**config.mk**
```make
export PLATFORM = asap7
export DESIGN_NAME = note_tick_sequencer_flat
export DESIGN_NICKNAME = d
export VERILOG_FILES = /design/src/rtl/note_tick_sequencer_if.sv /design/src/rtl/note_tick_sequencer.sv /design/src/flat_wrapper.sv
export SDC_FILE = /design/constraint.sdc
export NUM_CORES = 1
export LEC_CHECK = 0
export ABC_CLOCK_PERIOD_IN_PS = 296
export BUFFER_PORTS_ARGS = -buffer_cell BUFx2_ASAP7_75t_R
export CAP_MARGIN = 20
export CORE_MARGIN = 2.5
export CORE_UTILIZATION = 50
export CORNER = TC
export DETAILED_ROUTE_END_ITERATION = 7
export PLACE_DENSITY = 0.77
export SLEW_MARGIN = 20
export SYNTH_ARGS = -nofsm -noshare
export SYNTH_HDL_FRONTEND = slang
export SYNTH_SLANG_ARGS = --single-unit
export TNS_END_PERCENT = 1
```
**constraint.sdc**
```tcl
# times in ps, capacitances in fF
create_clock -name clkin_i -period 296 [get_ports clkin_i]
set_input_delay 29.6 -clock clkin_i [delete_from_list [all_inputs] [get_ports clkin_i]]
set_output_delay 29.6 -clock clkin_i [all_outputs]
set_load 1 [all_outputs]
```
**src/rtl/note_tick_sequencer_if.sv**
```systemverilog
// note_tick_sequencer_if
//   Groups the sequencer's two external buses: the synchronous song ROM read
//   port and the valid/ready note handshake towards the tone generator.
//   Parameters:
//     NOTE_W  note code width
//     DUR_W   duration field width (note ticks)
//     ADDR_W  song ROM address width
//   Signals:
//     rom_en      sequencer -> ROM   read enable
//     rom_addr    sequencer -> ROM   read address
//     rom_data    ROM -> sequencer   {note, duration}, valid the cycle after rom_en
//     note_code   sequencer -> tone  current note
//     note_valid  sequencer -> tone  note_code valid
//     note_ready  tone -> sequencer  tone generator accepts note_code
//   Modports: master (sequencer side), slave (ROM / tone generator side).
interface note_tick_sequencer_if #(
  parameter int NOTE_W = 6,
  parameter int DUR_W  = 4,
  parameter int ADDR_W = 6
);
  logic                    rom_en;
  logic [ADDR_W-1:0]       rom_addr;
  logic [NOTE_W+DUR_W-1:0] rom_data;
  logic [NOTE_W-1:0]       note_code;
  logic                    note_valid;
  logic                    note_ready;

  modport master (
    output rom_en, rom_addr, note_code, note_valid,
    input  rom_data, note_ready
  );

  modport slave (
    input  rom_en, rom_addr, note_code, note_valid,
    output rom_data, note_ready
  );
endinterface

```
**src/rtl/note_tick_sequencer.sv**
```systemverilog
// note_tick_sequencer
//   Steps through a song table at the rate of the slow note clock. The note
//   clock level is synchronized and edge-detected into a one-cycle tick; each
//   song entry is fetched from a synchronous ROM, offered to the tone generator
//   over valid/ready, then held for its programmed number of ticks.
//   Optional feature macro: SEQ_LOOP_EN -- when defined, the song restarts at
//   entry 0 instead of stopping in DONE (an end marker at entry 0 still stops).
//   Ports:
//     clkin_i     100 MHz master clock
//     reset_n_i   asynchronous active-low reset
//     note_clk_i  note clock level from the divider (asynchronous to clkin_i)
//     start_i     one-cycle request to play from entry 0
//     stop_i      one-cycle request to abort playback (wins over start_i)
//     seq_if      master side of the ROM bus and note handshake
//     playing_o   high in any state except IDLE and DONE
//     done_o      high while in DONE
module note_tick_sequencer #(
  parameter int NOTE_W = 6,
  parameter int DUR_W  = 4,
  parameter int ADDR_W = 6
) (
  input  logic                 clkin_i,
  input  logic                 reset_n_i,
  input  logic                 note_clk_i,
  input  logic                 start_i,
  input  logic                 stop_i,
  note_tick_sequencer_if.master seq_if,
  output logic                 playing_o,
  output logic                 done_o
);

  localparam logic [2:0] IDLE    = 3'd0;
  localparam logic [2:0] FETCH   = 3'd1;
  localparam logic [2:0] WAIT    = 3'd2;
  localparam logic [2:0] PRESENT = 3'd3;
  localparam logic [2:0] HOLD    = 3'd4;
  localparam logic [2:0] DONE    = 3'd5;

  localparam logic [DUR_W-1:0] DUR_ONE = DUR_W'(1);

  logic [2:0]        state_q, state_d;
  logic [ADDR_W-1:0] index_q, index_d;
  logic [DUR_W-1:0]  dur_q, dur_d;
  logic [NOTE_W-1:0] note_q, note_d;

  logic       sync1_q, sync2_q, edge_q, armed_q, tick_q;
  logic [1:0] fill_q;

  logic [NOTE_W-1:0] romNote;
  logic [DUR_W-1:0]  romDur;

  assign romNote = seq_if.rom_data[NOTE_W+DUR_W-1:DUR_W];
  assign romDur  = seq_if.rom_data[DUR_W-1:0];

  assign seq_if.rom_en     = (state_q == FETCH);
  assign seq_if.rom_addr   = index_q;
  assign seq_if.note_code  = note_q;
  assign seq_if.note_valid = (state_q == PRESENT);
  assign playing_o         = (state_q != IDLE) && (state_q != DONE);
  assign done_o            = (state_q == DONE);

  // Tick generation. fill_q marks when the synchronizer holds a real sample of
  // note_clk; armed_q only goes high once a genuine low level has been seen,
  // so a note clock that is already high when reset releases does not count
  // as a rising edge.
  always_ff @(posedge clkin_i or negedge reset_n_i) begin
    if (!reset_n_i) begin
      sync1_q <= 1'b0;
      sync2_q <= 1'b0;
      edge_q  <= 1'b0;
      fill_q  <= 2'b00;
      armed_q <= 1'b0;
      tick_q  <= 1'b0;
    end else begin
      sync1_q <= note_clk_i;
      sync2_q <= sync1_q;
      edge_q  <= sync2_q;
      fill_q  <= {fill_q[0], 1'b1};
      armed_q <= armed_q | (fill_q[1] & ~sync2_q);
      tick_q  <= sync2_q & ~edge_q & armed_q;
    end
  end

  // Sequencer next-state logic. stop_i is checked first so it overrides any
  // transition, including a start_i in the same cycle.
  always_comb begin
    state_d = state_q;
    index_d = index_q;
    dur_d   = dur_q;
    note_d  = note_q;
    if (stop_i && (state_q != IDLE)) begin
      state_d = IDLE;
      index_d = '0;
    end else begin
      case (state_q)
        IDLE, DONE: begin
          if (start_i && !stop_i) begin
            state_d = FETCH;
            index_d = '0;
          end
        end
        FETCH: state_d = WAIT;
        WAIT: begin
          if (romDur == '0) begin
`ifdef SEQ_LOOP_EN
            if (index_q != '0) begin
              index_d = '0;
              state_d = FETCH;
            end else begin
              state_d = DONE;
            end
`else
            state_d = DONE;
`endif
          end else begin
            note_d  = romNote;
            dur_d   = romDur;
            state_d = PRESENT;
          end
        end
        PRESENT: begin
          if (seq_if.note_ready) state_d = HOLD;
        end
        HOLD: begin
          if (tick_q) begin
            dur_d = dur_q - DUR_ONE;
            if (dur_q == DUR_ONE) begin
              if (index_q == '1) begin
`ifdef SEQ_LOOP_EN
                index_d = '0;
                state_d = FETCH;
`else
                state_d = DONE;
`endif
              end else begin
                index_d = index_q + 1'b1;
                state_d = FETCH;
              end
            end
          end
        end
        default: state_d = IDLE;
      endcase
    end
  end

  always_ff @(posedge clkin_i or negedge reset_n_i) begin
    if (!reset_n_i) begin
      state_q <= IDLE;
      index_q <= '0;
      dur_q   <= '0;
      note_q  <= '0;
    end else begin
      state_q <= state_d;
      index_q <= index_d;
      dur_q   <= dur_d;
      note_q  <= note_d;
    end
  end

endmodule
```
**src/flat_wrapper.sv**
```systemverilog
// flat-port wrapper written by rule: the top's interface ports become plain ports
module note_tick_sequencer_flat 
#(
  parameter int NOTE_W = 6,
  parameter int DUR_W  = 4,
  parameter int ADDR_W = 6
)
  (clkin_i, reset_n_i, note_clk_i, start_i, stop_i, playing_o, done_o, seq_if_rom_en, seq_if_rom_addr, seq_if_note_code, seq_if_note_valid, seq_if_rom_data, seq_if_note_ready);
  note_tick_sequencer_if #(.NOTE_W(NOTE_W), .DUR_W(DUR_W), .ADDR_W(ADDR_W)) seq_if_i ();
  input  logic clkin_i;
  input  logic reset_n_i;
  input  logic note_clk_i;
  input  logic start_i;
  input  logic stop_i;
  output logic playing_o;
  output logic done_o;
  output wire logic [$bits(seq_if_i.rom_en)-1:0] seq_if_rom_en;
  output wire logic [$bits(seq_if_i.rom_addr)-1:0] seq_if_rom_addr;
  output wire logic [$bits(seq_if_i.note_code)-1:0] seq_if_note_code;
  output wire logic [$bits(seq_if_i.note_valid)-1:0] seq_if_note_valid;
  input wire logic [$bits(seq_if_i.rom_data)-1:0] seq_if_rom_data;
  input wire logic [$bits(seq_if_i.note_ready)-1:0] seq_if_note_ready;
  assign seq_if_rom_en = seq_if_i.rom_en;
  assign seq_if_rom_addr = seq_if_i.rom_addr;
  assign seq_if_note_code = seq_if_i.note_code;
  assign seq_if_note_valid = seq_if_i.note_valid;
  assign seq_if_i.rom_data = seq_if_rom_data;
  assign seq_if_i.note_ready = seq_if_note_ready;
  note_tick_sequencer #(.NOTE_W(NOTE_W), .DUR_W(DUR_W), .ADDR_W(ADDR_W)) u_core (.clkin_i(clkin_i), .reset_n_i(reset_n_i), .note_clk_i(note_clk_i), .start_i(start_i), .stop_i(stop_i), .seq_if(seq_if_i), .playing_o(playing_o), .done_o(done_o));
endmodule
```
==> results of run 1 <==
==> synthesized netlist by cell type (all sizes together) <==
library cell and count:
AND4 1, OAI21 4, NOR2 11, OR2 5, INV 22, TIEHI 1, NAND3 2, AND3 15
NAND2 5, AO21 15, AND2 7, OR4 4, AOI21 3, OAI22 7, AOI22 2, DFFASRHQN 26
OR5 1, OR3 8, OA211 4, OA21 5, AND5 1, BUF 9
==> through the flow <==
stage,TNS [ps],total power [uW],cells,area [um^2]
4_1_cts,0,448,276,27.6
3_5_place_dp,0,403,261,26.5
5_1_grt,0,466,276,27.6
2_1_floorplan,-21.5,357,184,23.0
3_3_place_gp,0,398,261,26.5
6_report,0,447,276,27.6
==> power breakdown <==
part / internal [uW] / switching (uW)
registers: 129 / 27.0
clock network: 12.0 / 32.5
logic: 118 / 129
==> worst paths after layout <==
path / slack [ps] / depth (start not counted) / from / to
setup reg to reg: 11 / 5 / u_core.seq_if.rom_addr[3] / u_core.seq_if.rom_addr[1]
setup / recovery: 11 / 5 / u_core.seq_if.rom_addr[3] / u_core.seq_if.rom_addr[1]
hold / removal: -0.9 / 2 / reset_n_i / u_core.seq_if.rom_addr[4]
hold reg to reg: 45 / 1 / u_core.sync1_q / u_core.sync2_q
max in group asynchronous: 262 / 2 / reset_n_i / u_core.seq_if.note_code[2]
min in group clkin_i: 3 / 3 / note_clk_i / u_core.sync1_q
==> cell families (layout without fill, tap and decap cells) <==
family / Yosys count / after routing / synth area share (%)
buffers and inverters: 31 / 77 / 8.60
other: 1 / 27 / 0.200
flip-flops: 26 / 26 / 45.1
AND/OR/NAND/NOR: 60 / 60 / 25.9
AO/OA/AOI/OAI: 40 / 40 / 20.2
==> worst max-delay path: stages (launching register included) <==
cell and delay [ps]:
DFFASRHQNx1 78, OR4x2 51, OR5x1 46, OA211x2 50, AND3x1 26, OAI22x1 13
==> sequential cells by signal, summed over array words and instances, names as in the netlist <==
register,flops
u_core.seq_if.note_code,6
u_core.seq_if.rom_addr,6
u_core.dur_q,4
u_core.state_q,3
u_core.fill_q,2
u_core.armed_q,1
u_core.edge_q,1
u_core.sync1_q,1
u_core.sync2_q,1
u_core.tick_q,1
==> layout make-up <==
| type | count | area, um^2 | share of cell area (%) |
|---|---|---|---|
| well taps | 46 | 1.34 | 4.87 |
| repair buffers | 51 | 3.85 | 14.0 |
| tie cells | 27 | 1.18 | 4.28 |
| multi-input cells | 100 | 10.1 | 36.6 |
| clock inverters | 1 | 0.0729 | 0.264 |
| flip-flops and latches | 26 | 9.86 | 35.7 |
| clock buffers | 3 | 0.219 | 0.793 |
| inverters | 22 | 0.962 | 3.49 |
==> what timing repair did <==
item / 4_1_cts / 5_1_grt
setup buffers: 0 / 0
endpoints found under the hold margin: 35 / 0
hold buffers: 11 / 0
==> layer usage <==
layer,vias to the layer above,wire length [um]
M1,651,-
M6,0,0
M7,-,0
M3,94,224
M2,892,151
M4,19,66
M5,0,21
==> results.cfg, run 1 <==
[status]
status = complete, but fails checks
violations = negative hold slack

[clock_network]
htree_levels = 1
clk_latency_ps = 53
root_buffer = BUFx2
clkTransAtPathRegs_ps = 46
numCtsBuffers = 3
clock_sinks = 26
cts_resized = 0
tritoncts = done
clockBufferDepth = 2

[placed_design]
dp_slack_ps = 17.1
portBuffers = 31
dp_hpwl_um = 368
place_congestion = 0.530

[global_routing]
grt_start_max_net_pins = 27
grt_most_used_layer = M3
grt_pass1_wl_um = 763
use_m2_pct = 7.73
grt_usage_pct = 4.28
grt-ovfl-total = 0
grt.m4_usage_pct = 2.85
use_m3_pct = 8.69
grt_pass1_vias = 1648

[timing]
finalMaxSlewViolations = 0
fin_hold_ws_ps = -0.910
clock.fmax_mhz = 3510
relSlewSlack_pct = 61.7
hold_viol = 3
worst_pin_slew_ps = 123
final.period_utilization_pct = 96.2
period_needed_ps = 285
setup_ws_ps = 11.2
grt_setup_unrepaired = no
setup_viol = 0
skew_ps = 5.78

[route]
postRouteAntennaNets = 0
totalWireLength_um = 464
vias = 1656
first_pass_iters = 3
drc_errors = 0
routedWlPerCell_um = 1.68
drtIter0Drc = 26
viasPerCell = 6.00

[logic_synthesis]
synth_area_leaders = DFFASRHQNx1, AND3x1, AO21x1, OAI22x1, INVx1
ys_seq_elements = 26
syn-cell-area_um2 = 21.9
yosysWarnings = 1
synth_area_per_cell_um2 = 0.138
synth_top_area_share_pct = 45.1
yosysSeqAreaShare_pct = 45.1
yosys.area.top_type = DFFASRHQNx1
synth_cells = 158
ys_types = 26

[finish]
num-fill-cells = 204
final_cell_mix = BUFx2, TIEHIx1, DFFASRHQNx1
final_common_cell = BUFx2
nets = 247
n_antenna_cell = 0
area_delta_synth_final_pct = 26.1
final_util_pct = 67.9
layout-drive-gt1-share_pct = 33.9

[setup_path]
critPathKind = reg -> reg
worst-path-max-fanout = 7
cp-end-kind = register
required_ps = 329
critPathArrivalTime_ps = 318
start_kind = register

[die]
die_x_um = 11.6
dieArea_um2 = 135
initial_core_util_pct = 53.9
die_height_um = 11.6
core_um2 = 40.6
io-pin-count = 32
core.rowCount = 23

[power]
pwr_density_cell_nw_per_um2 = 16200
power_leakage_uw = 0.0190
irDropWorstVdd_mv = 4.70

[run]
drv_cap = 0

[worst_hold_path]
hp-class = in -> async
(Power assumes the default switching activity.)
==> run 2: changes to the inputs <==
--- a/config.mk
+++ b/config.mk
@@ -8,11 +8,11 @@
 export ABC_CLOCK_PERIOD_IN_PS = 296
 export BUFFER_PORTS_ARGS = -buffer_cell BUFx2_ASAP7_75t_R
 export CAP_MARGIN = 20
+export CORE_ASPECT_RATIO = 1.5
 export CORE_MARGIN = 2.5
-export CORE_UTILIZATION = 50
+export CORE_UTILIZATION = 39
 export CORNER = TC
 export DETAILED_ROUTE_END_ITERATION = 7
-export PLACE_DENSITY = 0.77
 export SLEW_MARGIN = 20
 export SYNTH_ARGS = -nofsm -noshare
 export SYNTH_HDL_FRONTEND = slang
==> run 2 against run 1 <==
Net effect: the run now ends clean; critical path depth stayed put; count of clock-buffer cells in the layout is 1 higher; hold slack better by 3.7 ps; sequential power hardly changed; routed wire length is 2.8% higher; clock power is 19% higher; critical path type unchanged; largest power group unchanged.
==> results.cfg, run 2 (same netlist as run 1, synthesis figures left out) <==
[status]
status = finished clean

[timing]
setup_viol = 0
finalMaxSlewViolations = 0
skew_ps = 4.49
setup_ws_ps = 10.9
clock.fmax_mhz = 3510
hold_viol = 0
grt_setup_unrepaired = no
relSlewSlack_pct = 64.0
worst_pin_slew_ps = 115
period_needed_ps = 285
final.period_utilization_pct = 96.3

[setup_path]
critPathArrivalTime_ps = 317
start_kind = register
required_ps = 327
worst-path-max-fanout = 7
cp-end-kind = register
critPathKind = reg -> reg

[power]
power.total_uw = 458
power_leakage_uw = 0.0193
irDropWorstVdd_mv = 2.71
pwr_density_cell_nw_per_um2 = 16100

[finish]
n_antenna_cell = 0
final_common_cell = BUFx2
final_util_pct = 52.6
area_delta_synth_final_pct = 29.6
nets = 248
final_cell_mix = BUFx2, TIEHIx1, DFFASRHQNx1
layout-drive-gt1-share_pct = 34.2
final_area_um2 = 28.3

[run]
drv_cap = 0

[global_routing]
grt_start_max_net_pins = 27
grt-ovfl-total = 0
grt_usage_pct = 3.85
grt_pass1_wl_um = 791
grt_pass1_vias = 1644

[route]
totalWireLength_um = 477
routedWlPerCell_um = 1.61
vias = 1678
first_pass_iters = 3
drtIter0Drc = 41
viasPerCell = 5.65
postRouteAntennaNets = 0
drc_errors = 0

[clock_network]
clock_sinks = 26
htree_levels = 1
clk_latency_ps = 51
numCtsBuffers = 3
root_buffer = BUFx2
clkTransAtPathRegs_ps = 44
cts_resized = 0
tritoncts = done
clockBufferDepth = 2

[placed_design]
postPlaceCellArea_um2 = 27.1
dp_slack_ps = 16.9
dp_hpwl_um = 386
portBuffers = 31
place_congestion = 0.526

[die]
die_height_um = 14.2
io-pin-count = 32
core.rowCount = 33
dieArea_um2 = 157
die_x_um = 11.1
initial_core_util_pct = 40.6
core_um2 = 53.9

[worst_hold_path]
hp-class = in -> async
[run 2: area by class of cell]
cell class / count / area (um^2)
well taps: 66 / 1.92
fillers: 297 / 25.5
repair buffers: 52 / 3.94
inverters: 22 / 0.962
clock buffers: 4 / 0.394
tie cells: 27 / 1.18
multi-input cells: 100 / 10.1
flip-flops and latches: 26 / 9.86
[run 2: routing by layer]
metal  global-route usage, %  wire (um)  vias to the layer above
M1                         -          -                      653
M2                      7.07        162                      923
M3                      7.82        233                       88
M4                      2.84         67                       14
M5                      1.07         14                        0
M6                         0          0                        0
M7                         0          0                        -
[run 2: worst paths after layout]
check | start | end | slack (ps) | cells after the start
worst min-delay path | reset_n_i | u_core.seq_if.rom_addr[4] | 3 | 2
max in group asynchronous | reset_n_i | u_core.state_q[0] | 263 | 2
worst max register to register | u_core.seq_if.rom_addr[3] | u_core.seq_if.rom_addr[2] | 11 | 5
worst min register to register | u_core.sync1_q | u_core.sync2_q | 45 | 1
min in group clkin_i | note_clk_i | u_core.sync1_q | 5 | 3
worst max-delay path | u_core.seq_if.rom_addr[3] | u_core.seq_if.rom_addr[2] | 11 | 5
[run 2: power by group]
group | total [uW] | switching (uW) | internal [uW]
Sequential | 158 | 29.3 | 129
Clock | 52.9 | 31.0 | 21.9
Combinational | 247 | 126 | 121
[run 2: what timing repair did]
action,4_1_cts,5_1_grt
hold buffers,11,0
endpoints found under the hold margin,35,0
setup buffers,0,0
[run 2: worst max-delay path, cell delays in order, from the launching register on]
cell and delay (ps):
DFFASRHQNx1 78, OR4x2 52, OR5x1 48, OA211x2 50, AND3x1 25, OAI22x1 13
[run 2: metrics by stage]
step	hold WS (ps)	setup TNS (ps)	instances
floorplan	8.44	-21.5	184
global placement	35.4	0	282
detailed placement	35.2	0	282
CTS	2.54	0	297
global route	0.726	0	297
finish	2.77	0	297
==> run 3: changes to the inputs <==
--- a/config.mk
+++ b/config.mk
@@ -5,13 +5,14 @@
 export SDC_FILE = /design/constraint.sdc
 export NUM_CORES = 1
 export LEC_CHECK = 0
-export ABC_CLOCK_PERIOD_IN_PS = 296
+export ABC_CLOCK_PERIOD_IN_PS = 350
 export BUFFER_PORTS_ARGS = -buffer_cell BUFx2_ASAP7_75t_R
 export CAP_MARGIN = 20
 export CORE_ASPECT_RATIO = 1.5
 export CORE_MARGIN = 2.5
 export CORE_UTILIZATION = 39
 export CORNER = TC
+export CTS_BUF_LIST = BUFx16f_ASAP7_75t_R
 export DETAILED_ROUTE_END_ITERATION = 7
 export SLEW_MARGIN = 20
 export SYNTH_ARGS = -nofsm -noshare
==> constraint.sdc (replaced) <==
# times in ps, capacitances in fF
create_clock -name clkin_i -period 350 [get_ports clkin_i]
set_input_delay 35 -clock clkin_i [delete_from_list [all_inputs] [get_ports clkin_i]]
set_output_delay 35 -clock clkin_i [all_outputs]
set_load 1 [all_outputs]
==> run 3 against run 2 <==
Net effect: sequential cell count is the same; maximum frequency shrank 6.8%; critical path type unchanged; worst setup slack gained 33 ps; clock skew shrank 2.5 ps; power shrank 5.7%; clock power grew 78%; first-iteration DRC count shrank 41%; largest power group unchanged; count of clock-buffer cells in the layout shrank 1.
==> results.cfg, run 3 (same netlist as run 1, synthesis figures left out) <==
[timing]
worst_pin_slew_ps = 117
finalMaxSlewViolations = 0
relSlewSlack_pct = 63.4
finalSetupTns_ps = 0
setup_viol = 0
clock.fmax_mhz = 3270
grt_setup_unrepaired = no
hold_viol = 0
setup_ws_ps = 43.9
period_needed_ps = 306
skew_ps = 2.01
final.period_utilization_pct = 87.5

[die]
core_um2 = 53.9
initial_core_util_pct = 40.6
die_height_um = 14.2
dieArea_um2 = 157
io-pin-count = 32
core.rowCount = 33
die_x_um = 11.1

[setup_path]
worst-path-max-fanout = 7
reg2reg_to = u_core.seq_if.rom_addr[0]
crit_end = u_core.seq_if.rom_addr[0]
cp-end-kind = register
required_ps = 367
critical_path.startpoint = u_core.seq_if.rom_addr[1]
path_cells = OR4x2, OR5x1, OA211x2, AND3x1, AOI21x1
critPathSlowestCell = DFFASRHQNx1
start_kind = register
critPathKind = reg -> reg
r2r-start = u_core.seq_if.rom_addr[1]
critPathMaxStageDelay_ps = 80
critPathArrivalTime_ps = 324
r2r_slack_ps = 44
rr_worst_depth = 5

[finish]
final_util_pct = 51.5
num-fill-cells = 317
register_area_um2 = 9.86
n_antenna_cell = 0
final_cell_mix = BUFx2, TIEHIx1, DFFASRHQNx1
nets = 232
layout-drive-gt1-share_pct = 29.3
final_common_cell = BUFx2
area_delta_synth_final_pct = 26.8
multiInputGateArea_um2 = 10.1

[route]
first_pass_iters = 2
vias = 1601
postRouteAntennaNets = 0
drtIter0Drc = 24
drc_errors = 0
viasPerCell = 5.70
totalWireLength_um = 478
routedWlPerCell_um = 1.70

[worst_hold_path]
hp-class = in -> async

[clock_network]
cts_resized = 0
numCtsBuffers = 3
clkTransAtPathRegs_ps = 12
clk_latency_ps = 38
tritoncts = done
clock_sinks = 26
htree_levels = 1
postCtsSetupBuffers = 0
clockBufferDepth = 2
root_buffer = BUFx16f
hold_buffers = 1

[global_routing]
grt_pass1_wl_um = 762
grt-ovfl-total = 0
grt_usage_pct = 3.78
grt_start_max_net_pins = 27
grt_pass1_vias = 1599

[power]
irDropWorstVdd_mv = 3.17
pwr_density_cell_nw_per_um2 = 15600
power_leakage_uw = 0.0187
power.total_uw = 431

[placed_design]
dp_hpwl_um = 381
portBuffers = 31
dp_slack_ps = 41.2
place_congestion = 0.519

[status]
status = finished clean

[run]
drv_cap = 0
run 3: changes by cell type in the layout (fill, tap and decap cells not counted):
cell / previous run / this run
BUFx2: 45 / 32
BUFx3: 10 / 4
BUFx16f: 0 / 3
BUFx8: 1 / 0
INVx3: 0 / 1
run 3: through the flow:
stage / area [um^2] / cells / hold slack, ps
finish: 27.7 / 281 / 12.8
global route: 27.7 / 281 / 15.1
CTS: 27.7 / 281 / 15.3
detailed placement: 26.6 / 276 / 40.5
global placement: 26.6 / 276 / 40.7
floorplan: 23.0 / 184 / 13.8
run 3: final cells by class:
type                       instances  share of cell area (%)
tap                               66                    6.94
clock buffer                       3                    3.47
clock inverter                     1                   0.263
sequential                        26                    35.5
inverter                          22                    3.47
tie                               27                    4.26
multi-input combinational        100                    36.4
timing repair buffer              36                    9.67
run 3: worst max-delay path, delay by kind of cell, from the launching register on:
family / cells / cell delay (ps)
AND/OR/NAND/NOR: 3 / 139
flip-flops: 1 / 80
AO/OA/AOI/OAI: 2 / 65
run 3: per-layer routing:
layer,wire [um],share of wire [%],GRT usage [%]
M2,143,30,6.45
M3,240,50,7.59
M4,77,16,3.12
M5,17,3.6,1.41
M6,0,0,0
M7,0,0,0
run 3: report_power, final:
group          switching [uW]  internal [uW]  total, uW
logic                     106           96.0        202
registers                25.2            110        136
clock network            33.4           60.6       94.0
run 3: how the worst min path moves through the flow:
| stage | startpoint | endpoint | slack [ps] |
|---|---|---|---|
| after floorplan | reset_n_i | u_core.armed_q | 14 |
| after detailed placement | note_clk_i | u_core.sync1_q | 41 |
| after CTS | note_clk_i | u_core.sync1_q | 15 |
| after global placement | note_clk_i | u_core.sync1_q | 41 |
| final | reset_n_i | u_core.seq_if.rom_addr[5] | 13 |
| after global routing | reset_n_i | u_core.seq_if.rom_addr[5] | 15 |
